`src/rtl/popcount_pkg.sv`:
```
// Shared defaults for the popcount arbiter: requester count, word widths, id width.
package popcount_pkg;

  localparam int unsigned NREQ_DEF      = 4;
  localparam int unsigned WIDTH_IN_DEF  = 12;
  localparam int unsigned WIDTH_OUT_DEF = 4;
  localparam int unsigned ACC_W_DEF     = 8;

  // Index width for n requesters, never narrower than one bit.
  function automatic int unsigned id_w(input int unsigned n);
    return (n > 1) ? $clog2(n) : 1;
  endfunction

  localparam int unsigned ID_W_DEF = id_w(NREQ_DEF);

endpackage

```
`src/rtl/adder_12in_1b.sv`:
```
// Combinational population count: sums IN_W single-bit inputs into SUM_W bits.
module adder_12in_1b
  import popcount_pkg::*;
#(
  parameter int unsigned IN_W  = WIDTH_IN_DEF,
  parameter int unsigned SUM_W = WIDTH_OUT_DEF + 1
) (
  input  logic [IN_W-1:0]  bits,
  output logic [SUM_W-1:0] sum_c
);

  always_comb begin
    sum_c = '0;
    for (int unsigned i = 0; i < IN_W; i++) begin
      sum_c = sum_c + SUM_W'(bits[i]);
    end
  end

endmodule

```
`src/rtl/popcount_arb.sv`:
```
// Round-robin arbiter sharing one popcount unit, with per-requester saturating accumulators.
module popcount_arb
  import popcount_pkg::*;
#(
  parameter int unsigned NREQ      = NREQ_DEF,
  parameter int unsigned WIDTH_in  = WIDTH_IN_DEF,
  parameter int unsigned WIDTH_out = WIDTH_OUT_DEF,
  parameter int unsigned ACC_W     = ACC_W_DEF
) (
  input  logic                     i_clk,
  input  logic                     i_rst,
  input  logic [NREQ-1:0]          i_req,
  input  logic [NREQ*WIDTH_in-1:0] i_data,
  input  logic [NREQ-1:0]          i_clr,
  output logic [NREQ-1:0]          o_gnt,
  output logic                     o_valid,
  output logic [id_w(NREQ)-1:0]    o_id,
  output logic [WIDTH_out:0]       o_sum,
  output logic [NREQ*ACC_W-1:0]    o_acc
);

  localparam int unsigned ID_W  = id_w(NREQ);
  localparam int unsigned SUM_W = WIDTH_out + 1;

  logic [ID_W-1:0]        last_winner;
  logic [ID_W-1:0]        win_id;
  logic [ID_W-1:0]        cand;
  logic                   win_found;
  logic [NREQ-1:0]        eligible;
  logic [WIDTH_in-1:0]    operand;
  logic [ID_W-1:0]        stage_id;
  logic                   stage_valid;
  logic [SUM_W-1:0]       sum_c;
  logic [ACC_W-1:0]       acc_cur;
  logic [NREQ*ACC_W-1:0]  acc_nxt;

  function automatic logic [ACC_W-1:0] sat_add(input logic [ACC_W-1:0] a,
                                               input logic [SUM_W-1:0] b);
    logic [ACC_W:0] s;
    s = {1'b0, a} + (ACC_W+1)'(b);
    return s[ACC_W] ? '1 : s[ACC_W-1:0];
  endfunction

  // The requester currently holding the grant sits out this edge.
  assign eligible = i_req & ~o_gnt;

  // Round-robin search starting just after the last winner.
  always_comb begin
    win_found = 1'b0;
    win_id    = last_winner;
    cand      = '0;
    for (int unsigned i = 1; i <= NREQ; i++) begin
      cand = ID_W'((32'(last_winner) + i) % NREQ);
      if (!win_found && eligible[cand]) begin
        win_found = 1'b1;
        win_id    = cand;
      end
    end
  end

  // Grant and operand capture stage.
  always_ff @(posedge i_clk or posedge i_rst) begin
    if (i_rst) begin
      o_gnt       <= '0;
      operand     <= '0;
      stage_id    <= '0;
      stage_valid <= 1'b0;
      last_winner <= ID_W'(NREQ - 1);
    end else begin
      stage_valid <= win_found;
      if (win_found) begin
        o_gnt       <= NREQ'(1) << win_id;
        operand     <= i_data[32'(win_id)*WIDTH_in +: WIDTH_in];
        stage_id    <= win_id;
        last_winner <= win_id;
      end else begin
        o_gnt <= '0;
      end
    end
  end

  adder_12in_1b #(
    .IN_W  (WIDTH_in),
    .SUM_W (SUM_W)
  ) u_adder (
    .bits  (operand),
    .sum_c (sum_c)
  );

  // Clear applies first, so a same-edge clear and update leaves just the new sum.
  always_comb begin
    acc_nxt = o_acc;
    acc_cur = '0;
    for (int unsigned k = 0; k < NREQ; k++) begin
      acc_cur = i_clr[k] ? '0 : o_acc[k*ACC_W +: ACC_W];
      if (stage_valid && stage_id == ID_W'(k)) begin
        acc_nxt[k*ACC_W +: ACC_W] = sat_add(acc_cur, sum_c);
      end else begin
        acc_nxt[k*ACC_W +: ACC_W] = acc_cur;
      end
    end
  end

  // Result stage.
  always_ff @(posedge i_clk or posedge i_rst) begin
    if (i_rst) begin
      o_valid <= 1'b0;
      o_id    <= '0;
      o_sum   <= '0;
      o_acc   <= '0;
    end else begin
      o_valid <= stage_valid;
      o_id    <= stage_id;
      o_sum   <= sum_c;
      o_acc   <= acc_nxt;
    end
  end

endmodule

```
`config.mk`:
```
export PLATFORM = asap7
export DESIGN_NAME = popcount_arb
export DESIGN_NICKNAME = d
export VERILOG_FILES = /design/src/rtl/popcount_pkg.sv /design/src/rtl/adder_12in_1b.sv /design/src/rtl/popcount_arb.sv
export SDC_FILE = /design/constraint.sdc
export NUM_CORES = 1
export LEC_CHECK = 0
export BUFFER_PORTS_ARGS = -buffer_cell BUFx4_ASAP7_75t_R
export CAP_MARGIN = 20
export CORE_MARGIN = 3
export CORE_UTILIZATION = 55
export CORNER = TC
export DETAILED_ROUTE_END_ITERATION = 10
export PLACE_DENSITY = 0.79
export SETUP_SLACK_MARGIN = 20.0
export SYNTH_ARGS = -nofsm -noshare
export SYNTH_HDL_FRONTEND = slang
export SYNTH_HIERARCHICAL = 1
export SYNTH_MINIMUM_KEEP_SIZE = 0
export SYNTH_SLANG_ARGS = --single-unit
```
`constraint.sdc`:
```
# times in ps, capacitances in fF
create_clock -name i_clk -period 1100 [get_ports i_clk]
set_input_delay 55 -clock i_clk [delete_from_list [all_inputs] [get_ports i_clk]]
set_output_delay 55 -clock i_clk [all_outputs]
set_load 2 [all_outputs]
```
==> results.md, run 1 <==
* RSZ-0062 raised after global routing: false
* Most common cell after layout, fill and taps aside: BUFx4
* FP Rows at 39
* Nature of the critical path startpoint: flop
* Worst-Margin Slew at approximately 200 ps
* Ys Warns at 33
* Wirelength per Cell at between 2 and 2.5 um
* Port buffer count at just over 100
* Vias in the first global route at around 4500
* Initial core utilization at a little under three fifths
* Setup tns final at 0 ps
* I/O pin cnt at approximately 100
* Initial drt markers at 110
* Reg-to-Reg Start: operand[1]
* R2R Setup Slk at between 300 and 400 ps
* Nets at just over 700
* First-pass GRT wire length at around 2300 um
* TritonCTS clock tree: built
* Vias after detailed routing at between 4000 and 5000
* Commonest non-fill, non-tap cells in the layout: 110 x BUFx4, 83 x INVx1, 61 x DFFASRHQNx1, 61 x TIEHIx1, 49 x NAND2x1
* Drt total wl at 1490 um
* Max-Slew Margin vs Limit at between 30 and 40%
* Synth-to-layout area growth at 22.8%
* DR pass1 iterations at 4
* Crit path DAT at slightly above 800 ps
* Worst R2R Path Depth at 17
* Clock skew at approximately 3.9 ps
* Die X at ~17 um
* Residual DRC at 0
* Cts hold-fix bufs at 0
* Clock transition at path regs at approximately 19 ps
* Synth Instances at roughly 490
* Fin crit share at a little over two thirds
* F_max at between 1 and 1.5 GHz
* Critical path class: reg -> reg
* DR vias/cell at roughly 6.7
* Die ar. at between 200 and 300 um^2
* Clock Latency Late Sink at slightly above 60 ps
* Status: finished, final reports clean
* Sink Count at 61
* Worst hold path type: in -> reg
* Routability Congestion at roughly 0.58
* Yosys reg bits at just over 60
* Top_reg_cell synth: DFFASRHQNx1
* Grt total ovfl at 0
* HPWL after DPL at about 1200 um
* Crit path max fanout at 11
* Post-synth ARST share at 100%
* Core area at ~110 um^2
* Syn Area/Cell at around 0.13 um^2
* Netlist cell types at between 40 and 50
* Total GRT Usage at 6.28%
* Max clock buf depth at 2
* Worst R2R End: o_acc[2]
* Beginning of the worst hold path: i_clr[3]
* Post-synthesis sequential area ratio at 36.0%
* Final Slew Violations at 0
* Detail Route Antenna Nets at 0
* CP Capture Type: flop
* Post-CTS sizing at 0
* Post-CTS setup buffers at 0
* CTS H-Tree Depth at 3
* Min-Delay Endpoint: o_acc[31]
* CTS buffer count at 9
* Die Height at around 17 um
* Min Tclk post-route at roughly 770 ps
* Worst Hold Path Cells at 2
* # diodes at 0
* Largest net degree at the start of global routing at 62
* Final setup vio count at 0
* Share of layout cells above drive strength 1 at approximately 34%
* Req. time, crit path at roughly 1100 ps
* Mapped cell area at about 64 um^2
* Max-Cap Viols at 0
* Root Driver: BUFx4
* Count of final hold-check violations at 0
## area by class of cell
type / count / area (um^2)
fill: 620 / 34.4
multi-input combinational: 306 / 34.2
sequential: 61 / 23.1
timing repair buffer: 103 / 10.5
inverter: 95 / 4.45
tie: 62 / 2.71
tap: 78 / 2.27
clock buffer: 13 / 1.44
clock inverter: 1 / 0.0729
## flip-flops by register name (all words and copies together), names as in the netlist
| name | cells |
|---|---|
| o_id | 2 |
| o_valid | 1 |
| stage_valid | 1 |
| o_gnt | 4 |
| operand | 12 |
| last_winner | 2 |
| o_sum | 5 |
| o_acc | 32 |
| stage_id | 2 |
## worst max-delay path, stage by stage, from the launching register on
cell         delay [ps]
DFFASRHQNx1          67
INVx1                14
INVx1                14
FAx1                 69
INVx1                19
FAx1                 62
FAx1                 69
FAx1                 77
NAND2x1              43
FAx1                 30
XNOR2x1              72
INVx8                22
AOI221x1             23
AOI22x1              23
OAI22x1              29
AND4x1               45
OR4x1                36
OA22x2               31
## through the flow
step	hold slack, ps	setup slack (ps)	cell area [um^2]	cells	util [%]
floorplan	56.1	276	66.8	546	-
global placement	57.4	364	77.3	705	68.3
detailed placement	58.9	347	77.3	705	68.3
CTS	19.2	339	78.8	719	69.6
global route	19.0	297	78.8	719	69.6
finish	21.7	334	78.8	719	69.6
## cell usage after synthesis (4+ instances only)
library cell | number | area [um^2]
XOR2x2 | 4 | 0.642
OAI21x1 | 4 | 0.467
INVx2 | 9 | 0.525
OAI22x1 | 7 | 1.02
AND3x1 | 12 | 1.05
AO21x1 | 29 | 2.54
OA22x2 | 10 | 1.46
NAND2x1 | 49 | 4.29
AND2x2 | 12 | 1.05
FAx1 | 13 | 2.65
AO33x2 | 8 | 1.17
AOI22x1 | 11 | 1.60
BUFx2 | 14 | 1.02
INVx1 | 84 | 3.67
OA21x2 | 29 | 2.96
XNOR2x2 | 8 | 1.28
OR2x2 | 7 | 0.612
NOR2x1 | 31 | 2.71
AO22x1 | 12 | 1.57
AOI21x1 | 14 | 1.63
DFFASRHQNx1 | 61 | 23.1
OR4x1 | 10 | 1.02
OR3x1 | 11 | 0.962
## metal layers
metal | wire length, um | up-vias | GRT usage, %
M1 | - | 1830 | -
M2 | 463 | 2583 | 11.7
M3 | 698 | 335 | 12.2
M4 | 271 | 46 | 5.12
M5 | 51 | 0 | 1.91
M6 | 0 | 0 | 0
M7 | 0 | - | 0
## kinds of logic (layout without fill, tap and decap cells)
| family | count (synthesis) | in the layout | share of synthesized area [%] |
|---|---|---|---|
| flip-flops | 61 | 61 | 36.0 |
| adder cells (fa/ha/maj) | 16 | 16 | 4.75 |
| XOR/XNOR | 15 | 15 | 3.82 |
| AND/OR/NAND/NOR | 139 | 139 | 19.5 |
| buffers and inverters | 117 | 212 | 10.5 |
| other | 2 | 62 | 0.136 |
| AO/OA/AOI/OAI | 136 | 136 | 25.2 |
## worst max path at each step
stage	startpoint	slack [ps]	to	depth (start not counted)
2_1_floorplan	operand[1]	276	o_acc[16]	16
3_3_place_gp	operand[1]	364	o_acc[16]	17
3_5_place_dp	operand[1]	347	o_acc[4]	17
4_1_cts	operand[1]	339	o_acc[2]	17
5_1_grt	operand[1]	297	o_acc[2]	17
6_report	operand[1]	334	o_acc[2]	17
Power of run 1 is not shown: default switching activity piles up to over one toggle a cycle in this logic, so the estimate is an artifact.
==> run 2, diff against run 1 <==
clock period = 800 ps   (was 1100 ps; I/O delays follow)
==> run 2 against run 1 <==
Fmax is 2.0% higher. Cell count increased by 0.70%. Non-clock buffer count grew 3. Global-route usage hardly changed. Worst hold slack worse by 17 ps. Critical endpoint is now o_acc[16]. Sequential share of layout area shrank 0.16 points. Via count grew 0.58%. Highest routed layer unchanged. Clock skew increased by 0.15 ps.
==> results.md, run 2 (synthesized netlist as in run 1, its figures left out) <==
* Status: finished, final reports clean
* Largest net degree at the start of global routing at 62
* Fin crit share at between 90% and 100%
* M4 wire length at 289 um
* Number of flip-flops under the largest register name at 32
* Crit path max fanout at 8
* CP Capture Type: flop
* Setup tns final at 0 ps
* Synth-to-layout area growth at 23.4%
* Vias in the first global route at around 4500
* Root Driver: BUFx4
* CP top delay family: adder cells
* Nature of the critical path startpoint: flop
* HPWL after DPL at between 1000 and 1500 um
* Largest stage delay, worst path at 79 ps
* CTS H-Tree Depth at 3
* Post-CTS setup buffers at 0
* WL M3 at approximately 710 um
* F_max at 1.33 GHz
* DR top layer: M5
* Clock skew at around 4.1 ps
* Residual DRC at 0
* Initial core utilization at between 50 and 60%
* I/O pin cnt at slightly above 100
* Layout Utilization at a little over two thirds
* Grt total ovfl at 0
* DR pass1 iterations at 3
* Max-Cap Viols at 0
* Max-Slew Margin vs Limit at 41.4%
* Count of final hold-check violations at 0
* Clock transition at path regs at between 20 and 25 ps
* Post-CTS sizing at 0
* Drt total wl at about 1500 um
* Largest Register: o_acc
* TritonCTS clock tree: built
* Commonest non-fill, non-tap cells in the layout: 110 x BUFx4, 83 x INVx1, 61 x DFFASRHQNx1, 61 x TIEHIx1, 49 x NAND2x1
* Cell Chain, Critical Path: INVx1 -> INVx1 -> FAx1 -> INVx1 -> FAx1 -> FAx1 -> FAx1 -> NAND2x1 -> FAx1 -> BUFx3 -> INVx2 -> AOI22x1 -> AO32x1 -> AO22x2 -> OA211x2 -> OR5x1 -> OA21x2
* First-pass GRT wire length at ~2300 um
* Total GRT Usage at roughly 6.3%
* Sink Count at 61
* Most used cell, CP: FAx1
* Detail Route Antenna Nets at 0
* RSZ-0062 raised after global routing: false
* Crit path DAT at 809 ps
* Clock Latency Late Sink at 62 ps
* Share of layout cells above drive strength 1 at between 30% and 40%
* Worst hold path type: in -> reg
* Nets at just over 700
* Req. time, crit path at 858 ps
* Crit path max-delay cell type: FAx1
* DR vias/cell at ~6.7
* Max clock buf depth at 2
* Worst-Margin Slew at 187 ps
* Die X at around 17 um
* Critical path class: reg -> reg
* Port buffer count at 101
* # diodes at 0
* Routability Congestion at 0.578
* Vias after detailed routing at between 4000 and 5000
* Die Height at between 15 and 20 um
* Die ar. at roughly 280 um^2
* Core area at 113 um^2
* Most common cell after layout, fill and taps aside: BUFx4
* FP Rows at 39
* CP Buf/Inv Count at 5
* Largest registers: o_acc x32, operand x12, o_sum x5
* Final Slew Violations at 0
* Min Tclk post-route at 751 ps
* Wirelength per Cell at 2.07 um
* Final setup vio count at 0
* Initial drt markers at just over 60
* CTS buffer count at 9
* Wire length on M2 at between 400 and 500 um
-- run 2: path summary, 6_finish.rpt --
check,depth (start not counted),to,startpoint,slack [ps]
min reg2reg,1,operand[11],operand[11],57
max reg2reg,17,o_acc[16],operand[1],49
min,2,o_acc[7],i_clr[0],5
max in group asynchronous,3,last_winner[1],i_rst,684
min in group asynchronous,3,o_id[1],i_rst,39
max,17,o_acc[16],operand[1],49
-- run 2: worst register-to-register path: cells and delay by family (launching register included) --
| family | cells | stage delay, ps |
|---|---|---|
| and+or+nand+nor | 2 | 93 |
| buffers and inverters | 5 | 107 |
| AOI/OAI and AO/OA | 5 | 152 |
| DFF | 1 | 67 |
| adders and majority gates | 5 | 329 |
-- run 2: area by class of cell --
class,count,area [um^2]
Sequential cell,61,23.1
Inverter,95,4.45
Multi-Input combinational cell,306,34.2
Clock inverter,5,0.408
Timing Repair Buffer,106,10.7
Fill cell,632,33.9
Tie cell,62,2.71
Clock buffer,11,1.27
Tap cell,78,2.27
-- run 2: timing repair --
| action | in CTS | in global routing |
|---|---|---|
| endpoints found under the setup margin | 0 | 0 |
| endpoints found under the hold margin | 0 | 1 |
| hold buffers | 0 | 1 |
-- run 2: routing by layer --
metal	track usage [%]	vias up
M6	0	0
M5	1.91	0
M2	11.4	2611
M1	-	1838
M7	0	-
M4	5.41	49
M3	12.1	324
-- run 2: through the flow --
step	cell area, um^2	worst slack [ps]	hold WS, ps	instances
floorplan	66.8	-8.93	56.1	546
global placement	77.5	74.6	57.4	707
detailed placement	77.5	50.5	58.3	707
CTS	79.1	47.6	0.102	723
global route	79.2	20.9	0.875	724
finish	79.2	48.6	4.59	724
Power of run 2 is left out for the same reason.
==> run 3, diff against run 2 <==
SETUP_SLACK_MARGIN = 50.0   (was 20.0)
==> run 3 against run 2 <==
Die area is the same. Via count fell by 0.17%. Fmax up 4.2%. Count of clock-buffer cells in the layout stayed put. Largest cell class unchanged. Register-to-register slack better by 30 ps. Worst hold slack worse by 0.89 ps. Sequential cell count did not move. Wire length decreased by 0.53%. Sequential share of layout area fell by 0.26 points. Critical path type unchanged.
==> results.md, run 3 (synthesized netlist as in run 1, its figures left out) <==
* I/O pin cnt at 102
* Final Slew Violations at 0
* CP Buf/Inv Count at 6
* Setup crit start: operand[0]
* Routability Congestion at roughly 0.58
* Largest registers: o_acc x32, operand x12, o_sum x5
* Clock Latency Late Sink at roughly 63 ps
* FP Rows at 39
* Min Tclk post-route at ~720 ps
* # diodes at 0
* Drt total wl at around 1500 um
* Die X at roughly 17 um
* RSZ-0062 raised after global routing: false
* Wirelength per Cell at 2.04 um
* Total GRT Usage at roughly 6.3%
* Critical path class: reg -> reg
* Initial core utilization at between 50% and 60%
* Share of layout cells above drive strength 1 at between 30% and 40%
* Largest stage delay, worst path at 69 ps
* Clock skew at 4.60 ps
* DR vias/cell at 6.59
* CP Capture Type: flop
* Cell Chain, Critical Path: INVx1 -> INVx1 -> FAx1 -> INVx1 -> FAx1 -> FAx1 -> FAx1 -> BUFx3 -> NAND2x1 -> FAx1 -> BUFx3 -> INVx4 -> AOI22x1 -> AO32x1 -> AO22x2 -> OA211x2 -> OR5x1 -> OA21x2
* Req. time, crit path at about 860 ps
* Cell area after layout at between 70 and 80 um^2
* Nets at around 720
* Reg-to-Reg Start: operand[0]
* Status: finished, final reports clean
* Crit path max-delay cell type: FAx1
* Crit path DAT at slightly below 800 ps
* Sink Count at just over 60
* Commonest non-fill, non-tap cells in the layout: 110 x BUFx4, 83 x INVx1, 61 x DFFASRHQNx1, 61 x TIEHIx1, 48 x NAND2x1
* Nature of the critical path startpoint: flop
* Detail Route Antenna Nets at 0
* Max clock buf depth at 2
* Largest Register: o_acc
* F_max at 1.39 GHz
* Initial drt markers at about 130
* Filler cells at between 600 and 700
* Synth-to-layout area growth at 24.5%
* Setup tns final at 0 ps
* Count of final hold-check violations at 0
* Core area at around 110 um^2
* Port buffer count at about 100
* Largest net degree at the start of global routing at 62
* Worst hold path type: in -> reg
* Number of flip-flops under the largest register name at 32
* CTS buffer count at 9
* Max-Cap Viols at 0
* CP top delay family: adder cells
* HPWL after DPL at between 1000 and 1500 um
* Placed cell count at ~700
* Grt total ovfl at 0
* Vias after detailed routing at approximately 4800
* CTS H-Tree Depth at 3
* Die ar. at 282 um^2
* Root Driver: BUFx4
* Final setup vio count at 0
* Most common cell after layout, fill and taps aside: BUFx4
* Worst-Margin Slew at 183 ps
* Layout Cells excl Fill at between 700 and 800
* Fin crit share at between 90% and 100%
* Clock transition at path regs at approximately 24 ps
* Area after DPL at 77.6 um^2
* Beginning of the worst hold path: i_clr[2]
* Die Height at 16.8 um
* Vias in the first global route at ~4500
* TritonCTS clock tree: built
* Max-Slew Margin vs Limit at a little over two fifths
* DR pass1 iterations at 4
* Most used cell, CP: FAx1
* First-pass GRT wire length at 2330 um
* Crit path max fanout at 8
* Residual DRC at 0
## run 3: path summary, 6_finish.rpt
| path | to | slack, ps | cells after the start |
|---|---|---|---|
| max | o_acc[8] | 79 | 18 |
| min | o_acc[23] | 4 | 2 |
| max reg2reg | o_acc[8] | 79 | 18 |
| min reg2reg | operand[11] | 57 | 1 |
| max in group asynchronous | last_winner[0] | 685 | 3 |
| min in group asynchronous | operand[9] | 39 | 3 |
## run 3: layout make-up
class	count	area [um^2]	area share, %
clock buffer	11	1.30	1.62
clock inverter	5	0.394	0.493
inverter	95	4.48	5.60
multi-input combinational	306	34.4	43.0
sequential	61	23.1	28.9
tap	78	2.27	2.85
tie	62	2.71	3.39
timing repair buffer	112	11.2	14.1
## run 3: worst reg2reg max path, stage delays in order (launching register included)
cell and delay [ps]:
DFFASRHQNx1 63, INVx1 13, INVx1 14, FAx1 67, INVx1 21, FAx1 66
FAx1 69, FAx1 57, BUFx3 28, NAND2x1 23, FAx1 46, BUFx3 33
INVx4 22, AOI22x1 13, AO32x1 39, AO22x2 31, OA211x2 45, OR5x1 50
OA21x2 19
## run 3: layer usage
metal | global-route usage (%) | up-vias | wire length [um]
M1 | - | 1852 | -
M2 | 11.9 | 2606 | 460
M3 | 12.0 | 310 | 701
M4 | 5.45 | 46 | 281
M5 | 1.77 | 0 | 48
M6 | 0 | 0 | 0
M7 | 0 | - | 0
## run 3: what timing repair did
item	in CTS	in global routing
gates resized for setup	0	3
setup buffers	1	4
pin swaps	1	5
endpoints found under the hold margin	0	2
hold buffers	0	2
setup endpoints to repair	2	20
## run 3: through the flow
step / setup slack (ps) / hold WS (ps) / util (%)
after floorplan: -8.93 / 56.1 / -
after CTS: 57.6 / 1.24 / 70.2
after global routing: 49.2 / 1.72 / 70.6
after detailed placement: 50.5 / 58.4 / 68.6
final: 78.7 / 3.69 / 70.6
after global placement: 73.6 / 57.3 / 68.6
Power of run 3 is left out for the same reason.
